This design was run with a modified .lib file in place of the original IHP SG13G2 PDK's. Gate delays, capacitances and power were changed (see the excerpt below), so these are not the results of the original IHP SG13G2. The PDK's .lef, .gds and wire RC files are unchanged.

--- src/rtl/ccu_pkg.sv ---
// rtl/ccu_pkg.sv - snoop codes, CR bit positions, update ops and the snoop decode function
package ccu_pkg;

  localparam logic [3:0] SNP_READ_ONCE             = 4'b0000;
  localparam logic [3:0] SNP_READ_SHARED           = 4'b0001;
  localparam logic [3:0] SNP_READ_CLEAN            = 4'b0010;
  localparam logic [3:0] SNP_READ_NOT_SHARED_DIRTY = 4'b0011;
  localparam logic [3:0] SNP_READ_UNIQUE           = 4'b0111;
  localparam logic [3:0] SNP_CLEAN_SHARED          = 4'b1000;
  localparam logic [3:0] SNP_CLEAN_INVALID         = 4'b1001;
  localparam logic [3:0] SNP_MAKE_INVALID          = 4'b1101;

  localparam int CR_DT  = 0;
  localparam int CR_ERR = 1;
  localparam int CR_PD  = 2;
  localparam int CR_IS  = 3;
  localparam int CR_WU  = 4;

  typedef enum logic [1:0] {
    UPD_NONE              = 2'd0,
    UPD_INVALIDATE        = 2'd1,
    UPD_MAKE_SHARED       = 2'd2,
    UPD_MAKE_SHARED_CLEAN = 2'd3
  } upd_op_e;

  typedef struct packed {
    logic [4:0] resp;
    upd_op_e    op;
    logic       need_upd;
  } snoop_rsp_t;

  // A miss on a known snoop answers all-zero; unknown codes report Error whatever the lookup says.
  function automatic snoop_rsp_t ccu_snoop_decode(input logic [3:0] snoop, input logic hit,
                                                  input logic dirty, input logic uniq);
    snoop_rsp_t r;
    r.resp     = '0;
    r.op       = UPD_NONE;
    r.need_upd = 1'b0;
    case (snoop)
      SNP_READ_ONCE: if (hit) begin
        r.resp[CR_DT] = 1'b1;  r.resp[CR_IS] = 1'b1;  r.resp[CR_WU] = uniq;
      end
      SNP_READ_SHARED, SNP_READ_NOT_SHARED_DIRTY: if (hit) begin
        r.resp[CR_DT] = 1'b1;  r.resp[CR_PD] = dirty;
        r.resp[CR_IS] = 1'b1;  r.resp[CR_WU] = uniq;
        r.op = UPD_MAKE_SHARED_CLEAN;
      end
      SNP_READ_CLEAN: if (hit) begin
        r.resp[CR_DT] = 1'b1;  r.resp[CR_IS] = 1'b1;  r.resp[CR_WU] = uniq;
        r.op = UPD_MAKE_SHARED;
      end
      SNP_READ_UNIQUE: if (hit) begin
        r.resp[CR_DT] = 1'b1;  r.resp[CR_PD] = dirty;  r.resp[CR_WU] = uniq;
        r.op = UPD_INVALIDATE;
      end
      SNP_CLEAN_INVALID: if (hit) begin
        r.resp[CR_DT] = dirty; r.resp[CR_PD] = dirty;  r.resp[CR_WU] = uniq;
        r.op = UPD_INVALIDATE;
      end
      SNP_CLEAN_SHARED: if (hit) begin
        r.resp[CR_DT] = dirty; r.resp[CR_PD] = dirty;
        r.resp[CR_IS] = 1'b1;  r.resp[CR_WU] = uniq;
        r.op = UPD_MAKE_SHARED_CLEAN;
      end
      SNP_MAKE_INVALID: if (hit) begin
        r.resp[CR_WU] = uniq;
        r.op = UPD_INVALIDATE;
      end
      default: r.resp[CR_ERR] = 1'b1;
    endcase
    r.need_upd = (r.op != UPD_NONE);
    return r;
  endfunction

endpackage

--- src/rtl/ccu_line_serializer.sv ---
// rtl/ccu_line_serializer.sv - splits a captured cache line into a beat stream, lowest beat first
module ccu_line_serializer #(
  parameter int DataWidth = 64,
  parameter int LineWidth = 512
) (
  input  logic                 clk,
  input  logic                 rst_n,
  input  logic                 load,
  input  logic [LineWidth-1:0] line,
  input  logic                 start,
  output logic                 tvalid,
  input  logic                 tready,
  output logic [DataWidth-1:0] tdata,
  output logic                 tlast
);
  localparam int NumBeats = LineWidth / DataWidth;
  localparam int CntW     = (NumBeats > 1) ? $clog2(NumBeats) : 1;
  localparam logic [CntW-1:0] LastBeat = CntW'(NumBeats - 1);

  logic [LineWidth-1:0] line_q;
  logic [CntW-1:0]      cnt_q;
  logic                 busy_q;

  always_ff @(posedge clk or negedge rst_n) begin
    if (!rst_n) begin
      line_q <= '0;
      cnt_q  <= '0;
      busy_q <= 1'b0;
    end else begin
      if (load) line_q <= line;
      if (start) begin
        busy_q <= 1'b1;
        cnt_q  <= '0;
      end else if (busy_q && tready) begin
        if (cnt_q == LastBeat) begin
          busy_q <= 1'b0;
          cnt_q  <= '0;
        end else begin
          cnt_q <= cnt_q + 1'b1;
        end
      end
    end
  end

  assign tvalid = busy_q;
  assign tlast  = busy_q && (cnt_q == LastBeat);
  assign tdata  = line_q[int'(cnt_q) * DataWidth +: DataWidth];

endmodule

--- src/rtl/ccu_snoop_responder.sv ---
// rtl/ccu_snoop_responder.sv - ACE snoop endpoint: AC accept, dcache lookup/update, CR response, CD data
module ccu_snoop_responder
  import ccu_pkg::*;
#(
  parameter int AxiAddrWidth    = 64,
  parameter int AxiDataWidth    = 64,
  parameter int DcacheLineWidth = 512
) (
  input  logic                       clk_i,
  input  logic                       rst_ni,
  input  logic                       ac_valid_i,
  output logic                       ac_ready_o,
  input  logic [AxiAddrWidth-1:0]    ac_addr_i,
  input  logic [3:0]                 ac_snoop_i,
  input  logic [2:0]                 ac_prot_i,
  output logic                       cr_valid_o,
  input  logic                       cr_ready_i,
  output logic [4:0]                 cr_resp_o,
  output logic                       cd_valid_o,
  input  logic                       cd_ready_i,
  output logic [AxiDataWidth-1:0]    cd_data_o,
  output logic                       cd_last_o,
  output logic                       lkp_valid_o,
  input  logic                       lkp_ready_i,
  output logic [AxiAddrWidth-1:0]    lkp_addr_o,
  input  logic                       lkp_rsp_valid_i,
  input  logic                       lkp_hit_i,
  input  logic                       lkp_dirty_i,
  input  logic                       lkp_unique_i,
  input  logic [DcacheLineWidth-1:0] lkp_data_i,
  output logic                       upd_valid_o,
  input  logic                       upd_ready_i,
  output logic [AxiAddrWidth-1:0]    upd_addr_o,
  output logic [1:0]                 upd_op_o
);
  localparam int OffW = $clog2(DcacheLineWidth / 8);

  typedef enum logic [2:0] {S_IDLE, S_LOOKUP, S_WAIT, S_UPDATE, S_RESP, S_DATA} state_e;

  state_e                  state_q, state_d;
  logic [AxiAddrWidth-1:0] addr_q;
  logic [3:0]              snoop_q;
  snoop_rsp_t              rsp_q, dec;
  logic                    ac_hs, rsp_take, ser_start;
  logic                    unused_bits;

  assign unused_bits = ^{ac_prot_i, ac_addr_i[OffW-1:0]};
  assign dec = ccu_snoop_decode(snoop_q, lkp_hit_i, lkp_dirty_i, lkp_unique_i);

  always_ff @(posedge clk_i or negedge rst_ni) begin
    if (!rst_ni) begin
      state_q <= S_IDLE;
      addr_q  <= '0;
      snoop_q <= '0;
      rsp_q   <= '0;
    end else begin
      state_q <= state_d;
      if (ac_hs) begin
        addr_q  <= {ac_addr_i[AxiAddrWidth-1:OffW], {OffW{1'b0}}};
        snoop_q <= ac_snoop_i;
      end
      if (rsp_take) rsp_q <= dec;
    end
  end

  always_comb begin
    state_d     = state_q;
    ac_ready_o  = 1'b0;
    lkp_valid_o = 1'b0;
    upd_valid_o = 1'b0;
    cr_valid_o  = 1'b0;
    ac_hs       = 1'b0;
    rsp_take    = 1'b0;
    ser_start   = 1'b0;
    case (state_q)
      S_IDLE: begin
        ac_ready_o = 1'b1;
        if (ac_valid_i) begin
          ac_hs   = 1'b1;
          state_d = S_LOOKUP;
        end
      end
      S_LOOKUP: begin
        lkp_valid_o = 1'b1;
        if (lkp_ready_i) state_d = S_WAIT;
      end
      S_WAIT: begin
        if (lkp_rsp_valid_i) begin
          rsp_take = 1'b1;
          state_d  = dec.need_upd ? S_UPDATE : S_RESP;
        end
      end
      S_UPDATE: begin
        upd_valid_o = 1'b1;
        if (upd_ready_i) state_d = S_RESP;
      end
      S_RESP: begin
        cr_valid_o = 1'b1;
        if (cr_ready_i) begin
          ser_start = rsp_q.resp[CR_DT];
          state_d   = rsp_q.resp[CR_DT] ? S_DATA : S_IDLE;
        end
      end
      S_DATA: begin
        if (cd_valid_o && cd_ready_i && cd_last_o) state_d = S_IDLE;
      end
      default: state_d = S_IDLE;
    endcase
  end

  assign lkp_addr_o = addr_q;
  assign upd_addr_o = addr_q;
  assign upd_op_o   = rsp_q.op;
  assign cr_resp_o  = rsp_q.resp;

  // Line is captured with the lookup result so CD replays exactly what the cache returned.
  ccu_line_serializer #(
    .DataWidth (AxiDataWidth),
    .LineWidth (DcacheLineWidth)
  ) u_serializer (
    .clk    (clk_i),
    .rst_n  (rst_ni),
    .load   (rsp_take),
    .line   (lkp_data_i),
    .start  (ser_start),
    .tvalid (cd_valid_o),
    .tready (cd_ready_i),
    .tdata  (cd_data_o),
    .tlast  (cd_last_o)
  );

endmodule

--- config.mk ---
export PLATFORM = ihp-sg13g2
export DESIGN_NAME = ccu_snoop_responder
export DESIGN_NICKNAME = d
export VERILOG_FILES = /design/src/rtl/ccu_pkg.sv /design/src/rtl/ccu_line_serializer.sv /design/src/rtl/ccu_snoop_responder.sv
export SDC_FILE = /design/constraint.sdc
export NUM_CORES = 1
export LEC_CHECK = 0
export BUFFER_PORTS_ARGS = -buffer_cell sg13g2_buf_2
export CORE_ASPECT_RATIO = 0.8
export CORE_MARGIN = 20
export CORE_UTILIZATION = 55
export DETAILED_ROUTE_END_ITERATION = 6
export GPL_TIMING_DRIVEN = 0
export LIB_FILES = /design/modified/sg13g2_stdcell_typ_1p20V_25C.lib
export PLACE_DENSITY = 0.84
export RECOVER_POWER = 25
export SLEW_MARGIN = 20
export SYNTH_ARGS = -nofsm -noshare
export SYNTH_HDL_FRONTEND = slang
export SYNTH_HIERARCHICAL = 1
export SYNTH_SLANG_ARGS = --single-unit
--- constraint.sdc ---
create_clock -name clk_i -period 1.25 [get_ports clk_i]
set_clock_uncertainty 0.05 [all_clocks]
set_input_delay 0.0625 -clock clk_i [delete_from_list [all_inputs] [get_ports clk_i]]
set_output_delay 0.0625 -clock clk_i [all_outputs]
set_load 0.02 [all_outputs]
--- ihp-sg13g2_excerpts/config.mk ---
# Excerpt of ihp-sg13g2/config.mk
# The design's config.mk overrides what is set with ?=.
export DONT_USE_CELLS += \
sg13g2_lgcp_1 \
sg13g2_sighold \
sg13g2_slgcp_1 \
sg13g2_dfrbp_2
export CORE_MARGIN ?= 17.5
export PLACE_DENSITY ?= 0.65
export MIN_ROUTING_LAYER    ?= Metal2
export MAX_ROUTING_LAYER    ?= Metal5
--- ihp-sg13g2_excerpts/tech.lef ---
# Excerpt of ihp-sg13g2/lef/sg13g2_tech.lef
LAYER Metal2
  TYPE ROUTING ;
  DIRECTION VERTICAL ;
  PITCH 0.48 ;
  WIDTH 0.20 ;
END Metal2
LAYER Metal3
  TYPE ROUTING ;
  DIRECTION HORIZONTAL ;
  PITCH 0.42 ;
  WIDTH 0.20 ;
END Metal3
LAYER Metal4
  TYPE ROUTING ;
  DIRECTION VERTICAL ;
  PITCH 0.48 ;
  WIDTH 0.20 ;
END Metal4
LAYER Metal5
  TYPE ROUTING ;
  DIRECTION HORIZONTAL ;
  PITCH 0.42 ;
  WIDTH 0.20 ;
END Metal5
# Excerpt of ihp-sg13g2/lef/sg13g2_stdcell.lef
SITE CoreSite
  CLASS CORE ;
  SIZE 0.48 BY 3.78 ;
END CoreSite
--- ihp-sg13g2_excerpts/setRC.tcl ---
# Excerpt of ihp-sg13g2/setRC.tcl
# kohm/um and pF/um, for estimates until the routed wires are extracted.
set_layer_rc -layer Metal2 -resistance 2.53519E-03 -capacitance 1.69121E-04
set_layer_rc -layer Metal3 -resistance 1.54329E-03 -capacitance 1.82832E-04
set_layer_rc -layer Metal4 -resistance 6.31424E-04 -capacitance 1.66454E-04
set_layer_rc -layer Metal5 -resistance 6.84051E-04 -capacitance 8.57431E-05
set_wire_rc -signal -resistance 2.07259E-03 -capacitance 1.73072E-04
set_wire_rc -clock -resistance 2.48603E-03 -capacitance 1.44812E-04
--- ihp-sg13g2_excerpts/modified/cells.lib ---
/* Modified .lib (not the original IHP SG13G2 values) */
/* An excerpt, not the whole library; the values are the modified ones that the flow read. It holds,
   for a selection of cell families, the type with the most instances after synthesis of the first
   run. Some cells of the worst setup path after synthesis of the first run are included. Delay
   tables are given for some arcs of that path, cut to the rows and columns near its slews and
   loads. Of an arc's conditions, only those that set its delay on the path are kept. Further tables
   are examples, with their first few index points only. Other cells, attributes and tables are
   omitted. */
/* /design/modified/sg13g2_stdcell_typ_1p20V_25C.lib (modified) */
library (sg13g2_stdcell_typ_1p20V_25C) {
  delay_model : table_lookup;
  capacitive_load_unit (1,pf);
  leakage_power_unit : "1pW";
  time_unit : "1ns";
  voltage_unit : "1V";
  nom_voltage : 1.2;
  power_lut_template (POWER_7x7ds1) {
    variable_1 : input_transition_time;
    variable_2 : total_output_net_capacitance;
  }
  lu_table_template (TIMING_DELAY_7x7ds1) {
    variable_1 : input_net_transition;
    variable_2 : total_output_net_capacitance;
  }
  power_lut_template (passive_POWER_7x1ds1) {
    variable_1 : input_transition_time;
  }
  cell (sg13g2_a21oi_1) {
    area : 9.072;
    cell_leakage_power : 162.557;
    pin (Y) {
      direction : "output";
      function : "!((A1*A2)+B1)";
    }
    pin (A1) {
      direction : "input";
      capacitance : 0.00204947;
    }
    pin (A2) {
      direction : "input";
      capacitance : 0.00207365;
    }
    pin (B1) {
      direction : "input";
      capacitance : 0.00195724;
    }
  }
  cell (sg13g2_a221oi_1) {
    area : 14.5152;
    pin (Y) {
      direction : "output";
      function : "!((A1*A2)+(B1*B2)+C1)";
      timing () {
        related_pin : "B2";
        timing_sense : negative_unate;
        timing_type : combinational;
        when : "(A1 * !A2 * B1 * !C1)";
        cell_rise (TIMING_DELAY_7x7ds1) {
          index_1 ("0.0186, 0.0966");
          index_2 ("0.001, 0.0234");
          values ( \
            "0.0762086, 0.217899", \
            "0.0967496, 0.239689" \
          );
        }
      }
    }
    pin (A1) {
      direction : "input";
      capacitance : 0.00201725;
    }
    pin (A2) {
      direction : "input";
      capacitance : 0.00204168;
    }
    pin (B1) {
      direction : "input";
      capacitance : 0.00198868;
    }
    pin (B2) {
      direction : "input";
      capacitance : 0.002054;
    }
    pin (C1) {
      direction : "input";
      capacitance : 0.00194201;
    }
  }
  cell (sg13g2_and2_1) {
    area : 9.072;
    cell_leakage_power : 213.296;
    pin (X) {
      direction : "output";
      function : "(A*B)";
    }
    pin (A) {
      direction : "input";
      capacitance : 0.00236458;
    }
    pin (B) {
      direction : "input";
      capacitance : 0.00235859;
    }
  }
  cell (sg13g2_and4_1) {
    area : 14.5152;
    pin (X) {
      direction : "output";
      function : "(A*B*C*D)";
      timing () {
        related_pin : "C";
        timing_sense : positive_unate;
        timing_type : combinational;
        cell_rise (TIMING_DELAY_7x7ds1) {
          index_1 ("0.0186, 0.0966, 0.174");
          index_2 ("0.001, 0.0234, 0.039");
          values ( \
            "0.100401, 0.16198, 0.195369", \
            "0.121349, 0.183142, 0.216767", \
            "0.137315, 0.199958, 0.233673" \
          );
        }
      }
    }
    pin (A) {
      direction : "input";
      capacitance : 0.00220389;
    }
    pin (B) {
      direction : "input";
      capacitance : 0.00232108;
    }
    pin (C) {
      direction : "input";
      capacitance : 0.00231681;
    }
    pin (D) {
      direction : "input";
      capacitance : 0.00232421;
    }
  }
  cell (sg13g2_buf_8) {
    area : 23.5872;
    cell_leakage_power : 664.982;
    pin (X) {
      direction : "output";
      function : "A";
      timing () {
        related_pin : "A";
        timing_sense : positive_unate;
        timing_type : combinational;
        cell_rise (TIMING_DELAY_7x7ds1) {
          index_1 ("0.0186, 0.0966");
          index_2 ("0.001, 0.1872, 0.312");
          values ( \
            "0.0419028, 0.0965332, 0.129434", \
            "0.0702589, 0.125771, 0.15856" \
          );
        }
      }
      internal_power () {
        related_pin : "A";
        rise_power (POWER_7x7ds1) {
          index_1 ("0.0186, 0.0966");
          index_2 ("0.001, 0.1872");
          values ( \
            "0.0258342, 0.0287888", \
            "0.0253253, 0.0273698" \
          );
        }
      }
    }
    pin (A) {
      direction : "input";
      capacitance : 0.00650999;
    }
  }
  cell (sg13g2_dfrbpq_1) {
    area : 48.9888;
    cell_leakage_power : 913.824;
    pin (Q) {
      direction : "output";
      function : "IQ";
      timing () {
        related_pin : "CLK";
        timing_sense : non_unate;
        timing_type : rising_edge;
        cell_rise (TIMING_DELAY_7x7ds1) {
          index_1 ("0.0186, 0.0966, 0.174");
          index_2 ("0.001, 0.0234, 0.039");
          values ( \
            "0.0828454, 0.117425, 0.140382", \
            "0.102758, 0.137642, 0.160661", \
            "0.116363, 0.151182, 0.174196" \
          );
        }
      }
    }
    pin (CLK) {
      direction : "input";
      capacitance : 0.00202187;
      internal_power () {
        rise_power (passive_POWER_7x1ds1) {
          index_1 ("0.0186, 0.0966");
          values ( \
            "0.00938978, 0.00906142" \
          );
        }
      }
    }
    pin (D) {
      direction : "input";
      capacitance : 0.00103632;
    }
    pin (RESET_B) {
      direction : "input";
      capacitance : 0.00371326;
    }
    ff (IQ,IQN) {
      clear : "RESET_B'";
      clocked_on : "CLK";
      next_state : "D";
    }
  }
  cell (sg13g2_inv_1) {
    area : 5.4432;
    cell_leakage_power : 108.996;
    pin (Y) {
      direction : "output";
      function : "!(A)";
      timing () {
        related_pin : "A";
        timing_sense : negative_unate;
        timing_type : combinational;
        cell_rise (TIMING_DELAY_7x7ds1) {
          index_1 ("0.0186, 0.0966, 0.174");
          index_2 ("0.001, 0.0234");
          values ( \
            "0.0143953, 0.0594278", \
            "0.0278834, 0.0891653", \
            "0.0346215, 0.112721" \
          );
        }
      }
    }
    pin (A) {
      direction : "input";
      capacitance : 0.00260938;
    }
  }
  cell (sg13g2_mux2_1) {
    area : 18.144;
    cell_leakage_power : 236.485;
    pin (X) {
      direction : "output";
      function : "(!S*A0)+(S*A1)";
      timing () {
        related_pin : "A0";
        timing_sense : positive_unate;
        timing_type : combinational;
        cell_rise (TIMING_DELAY_7x7ds1) {
          index_1 ("0.0186, 0.0966, 0.174");
          index_2 ("0.001, 0.0234, 0.039");
          values ( \
            "0.043547, 0.0824729, 0.10694", \
            "0.0631221, 0.102231, 0.126752", \
            "0.0764428, 0.116044, 0.140644" \
          );
        }
      }
      internal_power () {
        related_pin : "S";
        rise_power (POWER_7x7ds1) {
          index_1 ("0.0186, 0.0966, 0.174");
          index_2 ("0.001, 0.0234, 0.039");
          values ( \
            "0.00535529, 0.00557985, 0.00559607", \
            "0.0053014, 0.00551457, 0.00554903", \
            "0.005283, 0.00545439, 0.00549073" \
          );
        }
      }
    }
    pin (A0) {
      direction : "input";
      capacitance : 0.00244688;
    }
    pin (A1) {
      direction : "input";
      capacitance : 0.00253846;
    }
    pin (S) {
      direction : "input";
      capacitance : 0.00444427;
    }
  }
  cell (sg13g2_nand2_1) {
    area : 7.2576;
    cell_leakage_power : 128.368;
    pin (Y) {
      direction : "output";
      function : "!(A*B)";
    }
    pin (A) {
      direction : "input";
      capacitance : 0.00277049;
    }
    pin (B) {
      direction : "input";
      capacitance : 0.002859;
    }
  }
  cell (sg13g2_nand4_1) {
    area : 10.8864;
    pin (Y) {
      direction : "output";
      function : "!(A*B*C*D)";
      timing () {
        related_pin : "D";
        timing_sense : negative_unate;
        timing_type : combinational;
        cell_fall (TIMING_DELAY_7x7ds1) {
          index_1 ("0.0186, 0.0966");
          index_2 ("0.001, 0.0234");
          values ( \
            "0.0439668, 0.138272", \
            "0.0576608, 0.153692" \
          );
        }
      }
    }
    pin (A) {
      direction : "input";
      capacitance : 0.00275619;
    }
    pin (B) {
      direction : "input";
      capacitance : 0.00288993;
    }
    pin (C) {
      direction : "input";
      capacitance : 0.00290791;
    }
    pin (D) {
      direction : "input";
      capacitance : 0.00287937;
    }
  }
  cell (sg13g2_nor2_1) {
    area : 7.2576;
    cell_leakage_power : 111.117;
    pin (Y) {
      direction : "output";
      function : "!(A+B)";
    }
    pin (A) {
      direction : "input";
      capacitance : 0.00316231;
    }
    pin (B) {
      direction : "input";
      capacitance : 0.00303582;
    }
  }
  cell (sg13g2_nor2b_1) {
    area : 9.072;
    pin (Y) {
      direction : "output";
      function : "!(A+!B_N)";
      timing () {
        related_pin : "B_N";
        timing_sense : positive_unate;
        timing_type : combinational;
        cell_fall (TIMING_DELAY_7x7ds1) {
          index_1 ("0.0186, 0.0966");
          index_2 ("0.001, 0.0234");
          values ( \
            "0.0400715, 0.0767849", \
            "0.0627802, 0.100297" \
          );
        }
      }
    }
    pin (A) {
      direction : "input";
      capacitance : 0.00304042;
    }
    pin (B_N) {
      direction : "input";
      capacitance : 0.00235657;
    }
  }
  cell (sg13g2_o21ai_1) {
    area : 9.072;
    cell_leakage_power : 178.562;
    pin (Y) {
      direction : "output";
      function : "!((A1+A2)*B1)";
      timing () {
        related_pin : "A2";
        timing_sense : negative_unate;
        timing_type : combinational;
        cell_rise (TIMING_DELAY_7x7ds1) {
          index_1 ("0.0186, 0.0966");
          index_2 ("0.001, 0.0234");
          values ( \
            "0.046787, 0.173091", \
            "0.0703179, 0.201594" \
          );
        }
      }
    }
    pin (A1) {
      direction : "input";
      capacitance : 0.00316926;
    }
    pin (A2) {
      direction : "input";
      capacitance : 0.00314016;
    }
    pin (B1) {
      direction : "input";
      capacitance : 0.00301705;
    }
  }
  cell (sg13g2_tielo) {
    area : 7.2576;
    cell_leakage_power : 63.6328;
    pin (L_LO) {
      direction : "output";
      function : "0";
    }
  }
  cell (sg13g2_xor2_1) {
    area : 14.5152;
    cell_leakage_power : 308.644;
    pin (X) {
      direction : "output";
      function : "(A^B)";
      timing () {
        related_pin : "A";
        timing_sense : non_unate;
        timing_type : combinational;
        cell_rise (TIMING_DELAY_7x7ds1) {
          index_1 ("0.0186, 0.0966, 0.174");
          index_2 ("0.001, 0.0234, 0.039");
          values ( \
            "0.0311249, 0.101054, 0.148947", \
            "0.04629, 0.118597, 0.166646", \
            "0.0555705, 0.133364, 0.181816" \
          );
        }
      }
    }
    pin (A) {
      direction : "input";
      capacitance : 0.00413659;
    }
    pin (B) {
      direction : "input";
      capacitance : 0.00369764;
    }
  }
}
# results with the modified .lib
# Word level (Yosys, flattened, before mapping)
# Cells that the tools add are included.
dict set report op_classes {
  muxes 42
  n_shift 1
  add_sub_neg 1
  eq_ne 19
  reduce_logical 16
}
# cell count
set op_table {}
lappend op_table {{$shiftx A512 B10 Y64} 1}
lappend op_table {{$mux W3} 17}
lappend op_table {{$mux W1} 18}
lappend op_table {{$pmux W3 S6} 1}
lappend op_table {{$eq A4 B4 Y1 const B} 3}
lappend op_table {{$ne A2 B2 Y1 const B} 6}
lappend op_table {{$pmux W2 S6} 1}
lappend op_table {{$eq A3 B3 Y1 const B} 3}
lappend op_table {{$eq A4 B2 Y1 const B} 2}
lappend op_table {{$reduce_or A8 Y1} 1}
lappend op_table {{$eq A3 B2 Y1 const B} 2}
lappend op_table {{$pmux W1 S6} 1}
lappend op_table {{$reduce_and A6 Y1} 1}
lappend op_table {{$reduce_bool A2 Y1} 3}
lappend op_table {{$reduce_or A2 Y1} 3}
lappend op_table {{$reduce_or A3 Y1} 2}
lappend op_table {{$eq A4 B1 Y1 const B} 1}
lappend op_table {{$eq A4 B3 Y1 const B} 1}
lappend op_table {{$logic_not A4 Y1} 1}
lappend op_table {{$pmux W1 S2} 2}
lappend op_table {{$add A3 B1 Y3 const B} 1}
lappend op_table {{$eq A3 B1 Y1 const B} 1}
lappend op_table {{$logic_and A1 B1 Y1} 3}
lappend op_table {{$logic_not A3 Y1} 1}
lappend op_table {{other kinds (3)} 3}
dict set report totals {
  reg_bits 588
  elab_cells 87
  in_bits 594
}

# Depth between registers and ports, before layout
# Gate-level depths: netlist of the first run.
dict set report logic_depth {
  ltp_word 7
  depth_mapped 9
  depth_no_buf 6
}

# Hierarchy
# Netlist of the first run, hierarchy kept.
# module area_each_um2 cells_each instances
set by_module_without_submodules {}
lappend by_module_without_submodules {ccu_line_serializer 43307.9 1335 1}
lappend by_module_without_submodules {ccu_snoop_responder 6092.7 293 1}

# Worst setup path after synthesis of the first run
# OpenSTA, ideal clock, no wires.
dict set report synth_path {
  kind {register -> register}
  start {register u_serializer.cnt_q[2]}
  end {register state_q[0]}
  t_required_ns 1.135
  setup_ns 0.065
  slack_ns 0.377
  period_less_slack_ns 0.873
  path_stages_with_launch 10
  t_arrival_ns 0.759
  cell_sequence {dfrbpq_1 > buf_8 > buf_8 > buf_8 > and4_1 > nand4_1 > nor2b_1 > a221oi_1 > o21ai_1 > o21ai_1}
}
dict set report synth_via {
  elab_chain_len 5
}
# element line_no
set synth_lines {}
lappend synth_lines {{start, declared} ccu_line_serializer.sv:21} ;# logic [CntW-1:0] cnt_q;
lappend synth_lines {{start signal, assigned} ccu_line_serializer.sv:39} ;# cnt_q <= cnt_q + 1'b1;
lappend synth_lines {{$eq A3 B3 Y1} ccu_line_serializer.sv:46} ;# assign tlast = busy_q && (cnt_q == LastBeat);
lappend synth_lines {{$logic_and A1 B1 Y1} ccu_line_serializer.sv:46}
lappend synth_lines {{via cd_last_o} ccu_snoop_responder.sv:22} ;# output logic cd_last_o,
lappend synth_lines {{$logic_and A1 B1 Y1} ccu_snoop_responder.sv:105} ;# if (cd_valid_o && cd_ready_i && cd_last_o) state_d = S_IDLE;
lappend synth_lines {{$ne A2 B2 Y1 (no source line)} --}
lappend synth_lines {{$reduce_and A6 Y1 (no source line)} --}
lappend synth_lines {{end signal, assigned} ccu_snoop_responder.sv:57} ;# state_q <= state_d;
lappend synth_lines {{end, declared} ccu_snoop_responder.sv:40} ;# state_e state_q, state_d;
# The timed path passes the listed nets, and every way through them passes these cells.
# A chain may end at the register's enable or synchronous reset.

# Worst setup path after layout of the first run
dict set report layout_path {
  start {register u_serializer.cnt_q[2]}
  end {register state_q[2]}
}
dict set report layout_via {
  elab_chain_len 5
}
# element line_no
set layout_lines {}
lappend layout_lines {{$eq A3 B3 Y1} ccu_line_serializer.sv:46}
lappend layout_lines {{$logic_and A1 B1 Y1} ccu_line_serializer.sv:46}
lappend layout_lines {{$logic_and A1 B1 Y1} ccu_snoop_responder.sv:105}
lappend layout_lines {{$ne A2 B2 Y1 (no source line)} --}
lappend layout_lines {{$reduce_and A6 Y1 (no source line)} --}
# No other way between the ends.

# Use of the excerpt's cells after synthesis of the first run
# cell count total_area_um2
set synth_cell_usage {}
lappend synth_cell_usage {mux2_1 638 11575.9}
lappend synth_cell_usage {dfrbpq_1 588 28805.4}
lappend synth_cell_usage {buf_8 77 1816.2}
lappend synth_cell_usage {o21ai_1 16 145.2}
lappend synth_cell_usage {nand2_1 10 72.6}
lappend synth_cell_usage {nor2_1 9 65.3}
lappend synth_cell_usage {a21oi_1 6 54.4}
lappend synth_cell_usage {nand4_1 4 43.5}
lappend synth_cell_usage {inv_1 4 21.8}
lappend synth_cell_usage {xor2_1 3 43.5}
lappend synth_cell_usage {nor2b_1 3 27.2}
lappend synth_cell_usage {and2_1 2 18.1}
lappend synth_cell_usage {a221oi_1 1 14.5}
lappend synth_cell_usage {and4_1 1 14.5}
lappend synth_cell_usage {tielo 1 7.3}
lappend synth_cell_usage {{other types (11)} 265 6675.1}
lappend synth_cell_usage {total 1628 49400.6}

# Slew, load and delay along the worst setup path after synthesis of the first run
# OpenSTA, ideal clock, no wires.
dict set report synth_path_start {
  kind {register -> register}
  launch_clock_arrival_ns 0.0000
}
# cell arc edge_in_out input_transition_ns load_pF cell_delay_ns t_out_ns
set synth_arcs {}
lappend synth_arcs {dfrbpq_1 {CLK -> Q} {rise -> rise} 0.0000 0.0066 0.0868 0.0868}
lappend synth_arcs {buf_8 {A -> X} {rise -> rise} 0.0205 0.0198 0.0481 0.1349}
lappend synth_arcs {buf_8 {A -> X} {rise -> rise} 0.0176 0.0484 0.0554 0.1903}
lappend synth_arcs {buf_8 {A -> X} {rise -> rise} 0.0279 0.0408 0.0570 0.2473}
lappend synth_arcs {and4_1 {C -> X} {rise -> rise} 0.0255 0.0230 0.1627 0.4100}
lappend synth_arcs {nand4_1 {D -> Y} {rise -> fall} 0.0852 0.0023 0.0613 0.4714}
lappend synth_arcs {nor2b_1 {B_N -> Y} {fall -> fall} 0.0364 0.0079 0.0566 0.5280}
lappend synth_arcs {a221oi_1 {B2 -> Y} {fall -> rise} 0.0263 0.0084 0.1250 0.6530}
lappend synth_arcs {o21ai_1 {B1 -> Y} {rise -> fall} 0.1229 0.0030 0.0526 0.7055}
lappend synth_arcs {o21ai_1 {A2 -> Y} {fall -> rise} 0.0388 0.0010 0.0531 0.7586}
dict set report synth_path_end {
  t_arrival_ns 0.7586
  t_required_ns 1.1352
  slack_ns 0.3766
}

# results with the modified .lib
==> flow_metrics.tcl, run 1 <==
set metrics [dict create \
    yosysSeqAreaShare_pct 58.3 \
    die-area_sq_um 116000 \
    grt_overflow 0 \
    drt-wirelength-per-cell_microns 55.7 \
    grt_pass1_vias 23900 \
    die_y_microns 308 \
    layout_common_cells "buf_2, mux2_1, dfrbpq_1" \
    final_common_cell "buf_2" \
    drcViolationCount 0 \
    status "complete, but fails checks" \
    power_w 0.0758 \
    fin_setup_tns_ps 0 \
    avgSynthCellArea_sq_um 30.3 \
    path_common_cell "buf_8" \
    hold_viol 0 \
    grt_use_total_pct 19.4 \
    dr_wl_metal4_microns 20700 \
    num-nets-final 3889 \
    ctsHtreeMaxLevel 4 \
    syn_inst 1628 \
    drive_gt1_share_pct 28.2 \
    grtUsagemetal4_pct 3.70 \
    violations "max-fanout violations" \
    top_usage_layer "Metal2" \
    fin_crit_sh_pct 97.5 \
    multiInputGateArea_sq_um 17200 \
    slew_violations 0 \
    maxSlewHeadroom_pct 88.9 \
    peakVddDrop_mv 13.8 \
    startpoint_type "flop" \
    grt_max_degree 17 \
    fmax_mhz 821 \
    setup_violations 0 \
    crit_path_end_kind "flop" \
    clk_latency_ps 220 \
    antenna_found_initial 1 \
    cts_setup_buffers 0 \
    core_sq_um 88500 \
    num_rows 70 \
    dr.first_iter.drc_count 2882 \
    seq_area_sq_um 28800 \
    cts_buffers 91 \
    yosysWarnings 4 \
    vias 24700 \
    cp_max_fo 8 \
    synth-seq-cells 588 \
    grt_setup_unrepaired "yes" \
    ys_types 26 \
    final_antenna_net_count 0 \
    p_leak_nw 2240 \
    chipWidth_microns 375 \
    worstPathRequired_ps 1340 \
    worst_path_max_delay_cell "a221oi_1" \
    start_util_pct 55.8 \
    cap_violations 0 \
    drtPass1Iterations 5 \
    viasPerCell 7.49 \
    grt_pass1_wl_microns 242000 \
    worst-path-buf-inv 4 \
    hold_path.class "input port to flop" \
    num_io_pins 799 \
    area_growth_pct 45.5 \
    cts_sinks 588 \
    cp_top_family "simple AND/OR/NAND/NOR gates" \
    dp_hpwl_microns 112000 \
    grt_use_metal3_pct 24.9 \
    drv_fanout 1 \
    critPathKind "flop to flop" \
    crit_chain "buf_8, buf_8, buf_8, buf_4, and4_1, nand4_1, nor2b_1, a221oi_1, o21ai_1, o21ai_1" \
    cts_root_buf "buf_16" \
    dp.cells 2618 \
    tightest_slew_ps 280 \
    totalWireLength_microns 184000 \
    instances_no_fill 3301 \
    syn-cell-area_sq_um 49400 \
    powerDensity_nw_per_um2 1050 \
    arrival_ps 1310 \
    n_tap_cell 0 \
    cts_tree "done" \
    cts_buffer_depth 3 \
    critical-path-max-stage-delay_ps 170 \
    n_fill_cell 2480 \
    wl_metal2_microns 97200 \
    fin_crit_ps 1220 \
    grt_util_metal2_pct 52.7 \
    port_buffers 777 \
    gp_congestion 0.616 \
    hold_ws_ps 57.1 \
    route.metal3.wl_microns 65700 \
    cts.clk_slew.worst_paths_ps 20 \
]
## repair_timing
item,in CTS,in global routing
endpoints found under the hold margin,587,42
gates cloned,0,0
hold buffers,544,40
gates resized for setup,12,63
pin swaps,0,1
setup endpoints to repair,39,415
## per-stage QoR
stage | setup WS (ps) | utilization (%) | cell area (sq um)
floorplan | 377 | - | 49500
global route | -23.6 | 81.2 | 71900
CTS | 10.4 | 80.6 | 71300
detailed placement | 24.8 | 65.5 | 58000
finish | 31.9 | 81.2 | 71900
global placement | -3010 | 63.9 | 56500
## state kept, by name (all words and copies together), names as in the netlist
| register | count |
|---|---|
| u_serializer/line_q | 512 |
| lkp_addr_o | 58 |
| snoop_q | 4 |
| state_q | 3 |
| u_serializer/tvalid | 1 |
| upd_op_o | 2 |
| cr_resp_o | 5 |
| u_serializer/cnt_q | 3 |
## Yosys cell counts
cell type	instances	area [sq um]
and2_1	2	18.1
nand4_1	4	43.5
dfrbpq_1	588	28800
o21ai_1	16	145
a21oi_1	6	54.4
buf_8	77	1820
nor3_1	6	54.4
nor2_1	9	65.3
nand2_1	10	72.6
mux2_1	638	11600
tielo	1	7.26
nand3_1	4	36.3
inv_1	4	21.8
buf_2	1	9.07
and4_1	1	14.5
nand2b_1	9	81.6
mux4_1	128	4880
a22oi_1	2	21.7
and3_1	1	12.7
buf_16	16	726
buf_4	17	247
xor2_1	3	43.5
a21o_1	4	50.8
buf_1	77	559
nor2b_1	3	27.2
a221oi_1	1	14.5
## power breakdown
| group | total [W] | switching (W) | internal (W) |
|---|---|---|---|
| Sequential | 0.0372 | 0.00457 | 0.0326 |
| Combinational | 0.0253 | 0.0141 | 0.0112 |
| Clock | 0.0133 | 0.00543 | 0.00791 |
| Total | 0.0758 | 0.0241 | 0.0517 |
## worst min-delay path: stages
cell,delay [ps]
buf_2,40
and2_1,60
nor3_1,30
o21ai_1,70
o21ai_1,40
## kinds of logic after synthesis
logic type             after synthesis  share of synthesized area (%)
multiplexers                       766                           33.3
AND/OR/NAND/NOR                     49                          0.863
other                                1                         0.0147
AO/OA/AOI/OAI                       29                          0.580
buffers and inverters              192                           6.84
XOR/XNOR                             3                         0.0881
flip-flops                         588                           58.3
## path summary, 6_finish.rpt
kind	cells past startpoint	end	slack, ps	start
worst max-delay path	10	state_q[2]$_DFFE_PN0P_	30	u_serializer/cnt_q[2]$_DFFE_PN0P_
worst min-delay path	5	state_q[0]$_DFFE_PN0P_	60	upd_ready_i
worst max register to register	10	state_q[2]$_DFFE_PN0P_	30	u_serializer/cnt_q[2]$_DFFE_PN0P_
worst min register to register	1	u_serializer/line_q[30]$_DFFE_PN0P_	110	u_serializer/line_q[30]$_DFFE_PN0P_
max in group asynchronous	7	u_serializer/line_q[326]$_DFFE_PN0P_	240	rst_ni
min in group asynchronous	3	u_serializer/line_q[404]$_DFFE_PN0P_	270	rst_ni
## layer usage
metal | vias to the layer above | share of wire, %
Metal1 | 9921 | -
Metal2 | 12800 | 53
Metal3 | 1992 | 36
Metal4 | 46 | 11
Metal5 | - | 0.15
## final cells by class
cell class	instances	share of cell area, %
Buffer	188	4.67
Clock buffer	97	6.12
Tie cell	12	0.121
Inverter	4	0.0303
Antenna cell	1	0.00757
Clock inverter	1	0.0151
Sequential cell	588	40.1
Multi-Input combinational cell	847	23.9
Timing Repair Buffer	1563	25.0
Note: power is estimated with default switching activity, not from simulation.
==> run 2: changes to the inputs <==
- BUFFER_PORTS_ARGS: -buffer_cell sg13g2_buf_2 -> not set
- CORE_UTILIZATION: 55 -> 50
- DONT_BUFFER_PORTS: not set -> 1
- PLACE_DENSITY: 0.84 -> 0.68
# results with the modified .lib
==> run 2 against run 1 <==
Against the previous run: the run ends with max-capacitance violations, max-fanout violations unresolved; worst setup slack worse by 21 ps; largest cell class unchanged; fmax down 1.7%; clock power down 4%; final cell count down 26%; highest routed layer unchanged; register-to-register slack worse by 20 ps; hold slack worse by 20 ps; die area up 8.8%; via count down 27%; core utilization down 15 points; combinational power down 20%; count of clock-buffer cells in the layout unchanged; critical endpoint is now lkp_addr_o[53]$_DFFE_PN0P_; sequential share of layout area up 4.7 points.
==> flow_metrics.tcl, run 2 (same netlist as run 1, synthesis figures left out) <==
set metrics [dict create \
    final_core_util_pct 66.5 \
    slew_violations 0 \
    core_sq_um 96800 \
    layout_common_cells "mux2_1, dlygate4sd3_1, dfrbpq_1" \
    worstHoldPathCells 4 \
    viasPerCell 7.37 \
    multiInputGateArea_sq_um 17200 \
    fin_crit_ps 1240 \
    grt_overflow 0 \
    maxSlewHeadroom_pct 52.6 \
    antenna_found_initial 0 \
    start_util_pct 51.0 \
    drive_gt1_share_pct 9.92 \
    hold_viol 0 \
    arrival_ps 1340 \
    worst_path_max_delay_cell "dlygate4sd3_1" \
    drtPass1Iterations 4 \
    violations "max-capacitance violations, max-fanout violations" \
    vias 17900 \
    chipWidth_microns 391 \
    regMostFlops "u_serializer/line_q" \
    peakVddDrop_mv 16.4 \
    p_leak_nw 3190 \
    ctsHtreeMaxLevel 4 \
    num_io_pins 799 \
    drt-wirelength-per-cell_microns 58.6 \
    cts.clk_slew.worst_paths_ps 20 \
    num-nets-final 3019 \
    crit_chain "buf_8, buf_1, nor3_1, nand2_1, buf_4, buf_8, mux2_1, dlygate4sd3_1" \
    cts_root_buf "buf_16" \
    clk_latency_ps 220 \
    dp.cells 1735 \
    grt_pass1_wl_microns 182000 \
    totalWireLength_microns 143000 \
    cap_violations 1 \
    dp_hpwl_microns 101000 \
    critical-path-max-stage-delay_ps 310 \
    drv_fanout 5 \
    cts_buffers 91 \
    setup_violations 0 \
    dr_wl_metal4_microns 4750 \
    die-area_sq_um 126000 \
    fin_crit_sh_pct 99.1 \
    die_y_microns 321 \
    n_tap_cell 0 \
    final_common_cell "mux2_1" \
    grt_setup_unrepaired "yes" \
    cts_tree "done" \
    fmax_mhz 807 \
    grt_max_degree 589 \
    route.metal3.wl_microns 59900 \
    status "complete, but fails checks" \
    critPathKind "flop to flop" \
    final_antenna_net_count 0 \
    startpoint_type "flop" \
    wl_metal2_microns 78000 \
    crit_path_end_kind "flop" \
    port_buffers 0 \
    num_rows 73 \
    hold_path.class "input port to flop" \
    dr.first_iter.drc_count 1281 \
    reg2regPathDepth 8 \
    cts_buffer_depth 3 \
    instances_no_fill 2433 \
    seq_area_sq_um 28800 \
    worstPathRequired_ps 1350 \
    path_common_cell "buf_8" \
    cts_setup_buffers 0 \
    cts_sinks 588 \
    grt_use_total_pct 13.4 \
    n_fill_cell 3637 \
    powerDensity_nw_per_um2 1090 \
    tightest_slew_ps 1190 \
    area_growth_pct 30.4 \
    largest_reg_flops 512 \
    gp_congestion 0.603 \
    cp_max_fo 8 \
    drcViolationCount 0 \
    grt_pass1_vias 18200 \
]
[run 2: cell types whose count changed in the layout (fill, tap and decap cells not counted), sizes merged]
| cell | delta |
|---|---|
| dlygate4sd3 | +10 |
| buf | -880 |
| antennanp | +2 |
[run 2: power breakdown]
group / total (W) / switching (W) / internal [W]
Sequential: 0.0370 / 0.00438 / 0.0326
Combinational: 0.0203 / 0.0108 / 0.00959
Clock: 0.0128 / 0.00485 / 0.00790
Total: 0.0701 / 0.0200 / 0.0501
[run 2: final timing paths]
| kind | from | slack (ps) | endpoint |
|---|---|---|---|
| max reg2reg | state_q[1]$_DFFE_PN0P_ | 10 | lkp_addr_o[53]$_DFFE_PN0P_ |
| max in group asynchronous | rst_ni | 260 | u_serializer/line_q[428]$_DFFE_PN0P_ |
| min | cd_ready_i | 40 | state_q[2]$_DFFE_PN0P_ |
| min reg2reg | u_serializer/line_q[144]$_DFFE_PN0P_ | 110 | u_serializer/line_q[144]$_DFFE_PN0P_ |
| min in group asynchronous | rst_ni | 300 | u_serializer/line_q[468]$_DFFE_PN0P_ |
| max | state_q[1]$_DFFE_PN0P_ | 10 | lkp_addr_o[53]$_DFFE_PN0P_ |
[run 2: repair_timing]
action,4_1_cts,5_1_grt
pin swaps,0,1
gates resized for setup,13,18
hold buffers,367,227
gates cloned,0,2
endpoints found under the hold margin,588,247
endpoints found under the setup margin,42,460
[run 2: layout make-up]
class	instances	share of cell area, %
tie cells	12	0.135
inverters	4	0.0338
diodes	3	0.0254
flip-flops and latches	588	44.7
plain buffers	188	5.21
multi-input cells	847	26.7
clock buffers	97	6.83
repair buffers	693	16.3
clock inverters	1	0.0169
[run 2: worst max-delay path, delay by kind of cell, from the launching register on]
kind                   cells  cell delay, ps
buffers and inverters      5             600
AND/OR/NAND/NOR            2             350
flip-flops                 1              90
multiplexers               1              80
[run 2: layer usage]
metal	GRT usage (%)	vias up	part of all wire, %
Metal5	0	-	0.041
Metal4	0.0939	6	3.3
Metal3	21.0	535	42
Metal2	33.8	9241	55
Metal1	-	8157	-
[run 2: through the flow]
| step | total power (W) | cell area, sq um | hold WS (ps) | setup slack [ps] | TNS (ps) |
|---|---|---|---|---|---|
| floorplan | 0.0489 | 49500 | 63.9 | 377 | 0 |
| global placement | 0.0541 | 49500 | 81.2 | 151 | 0 |
| detailed placement | 0.0552 | 50200 | 81.4 | -69.3 | -146 |
| CTS | 0.0686 | 60600 | -183 | 1.52 | 0 |
| global route | 0.0726 | 64400 | -0.242 | -17.5 | -115 |
| finish | 0.0701 | 64400 | 37.4 | 10.8 | 0 |
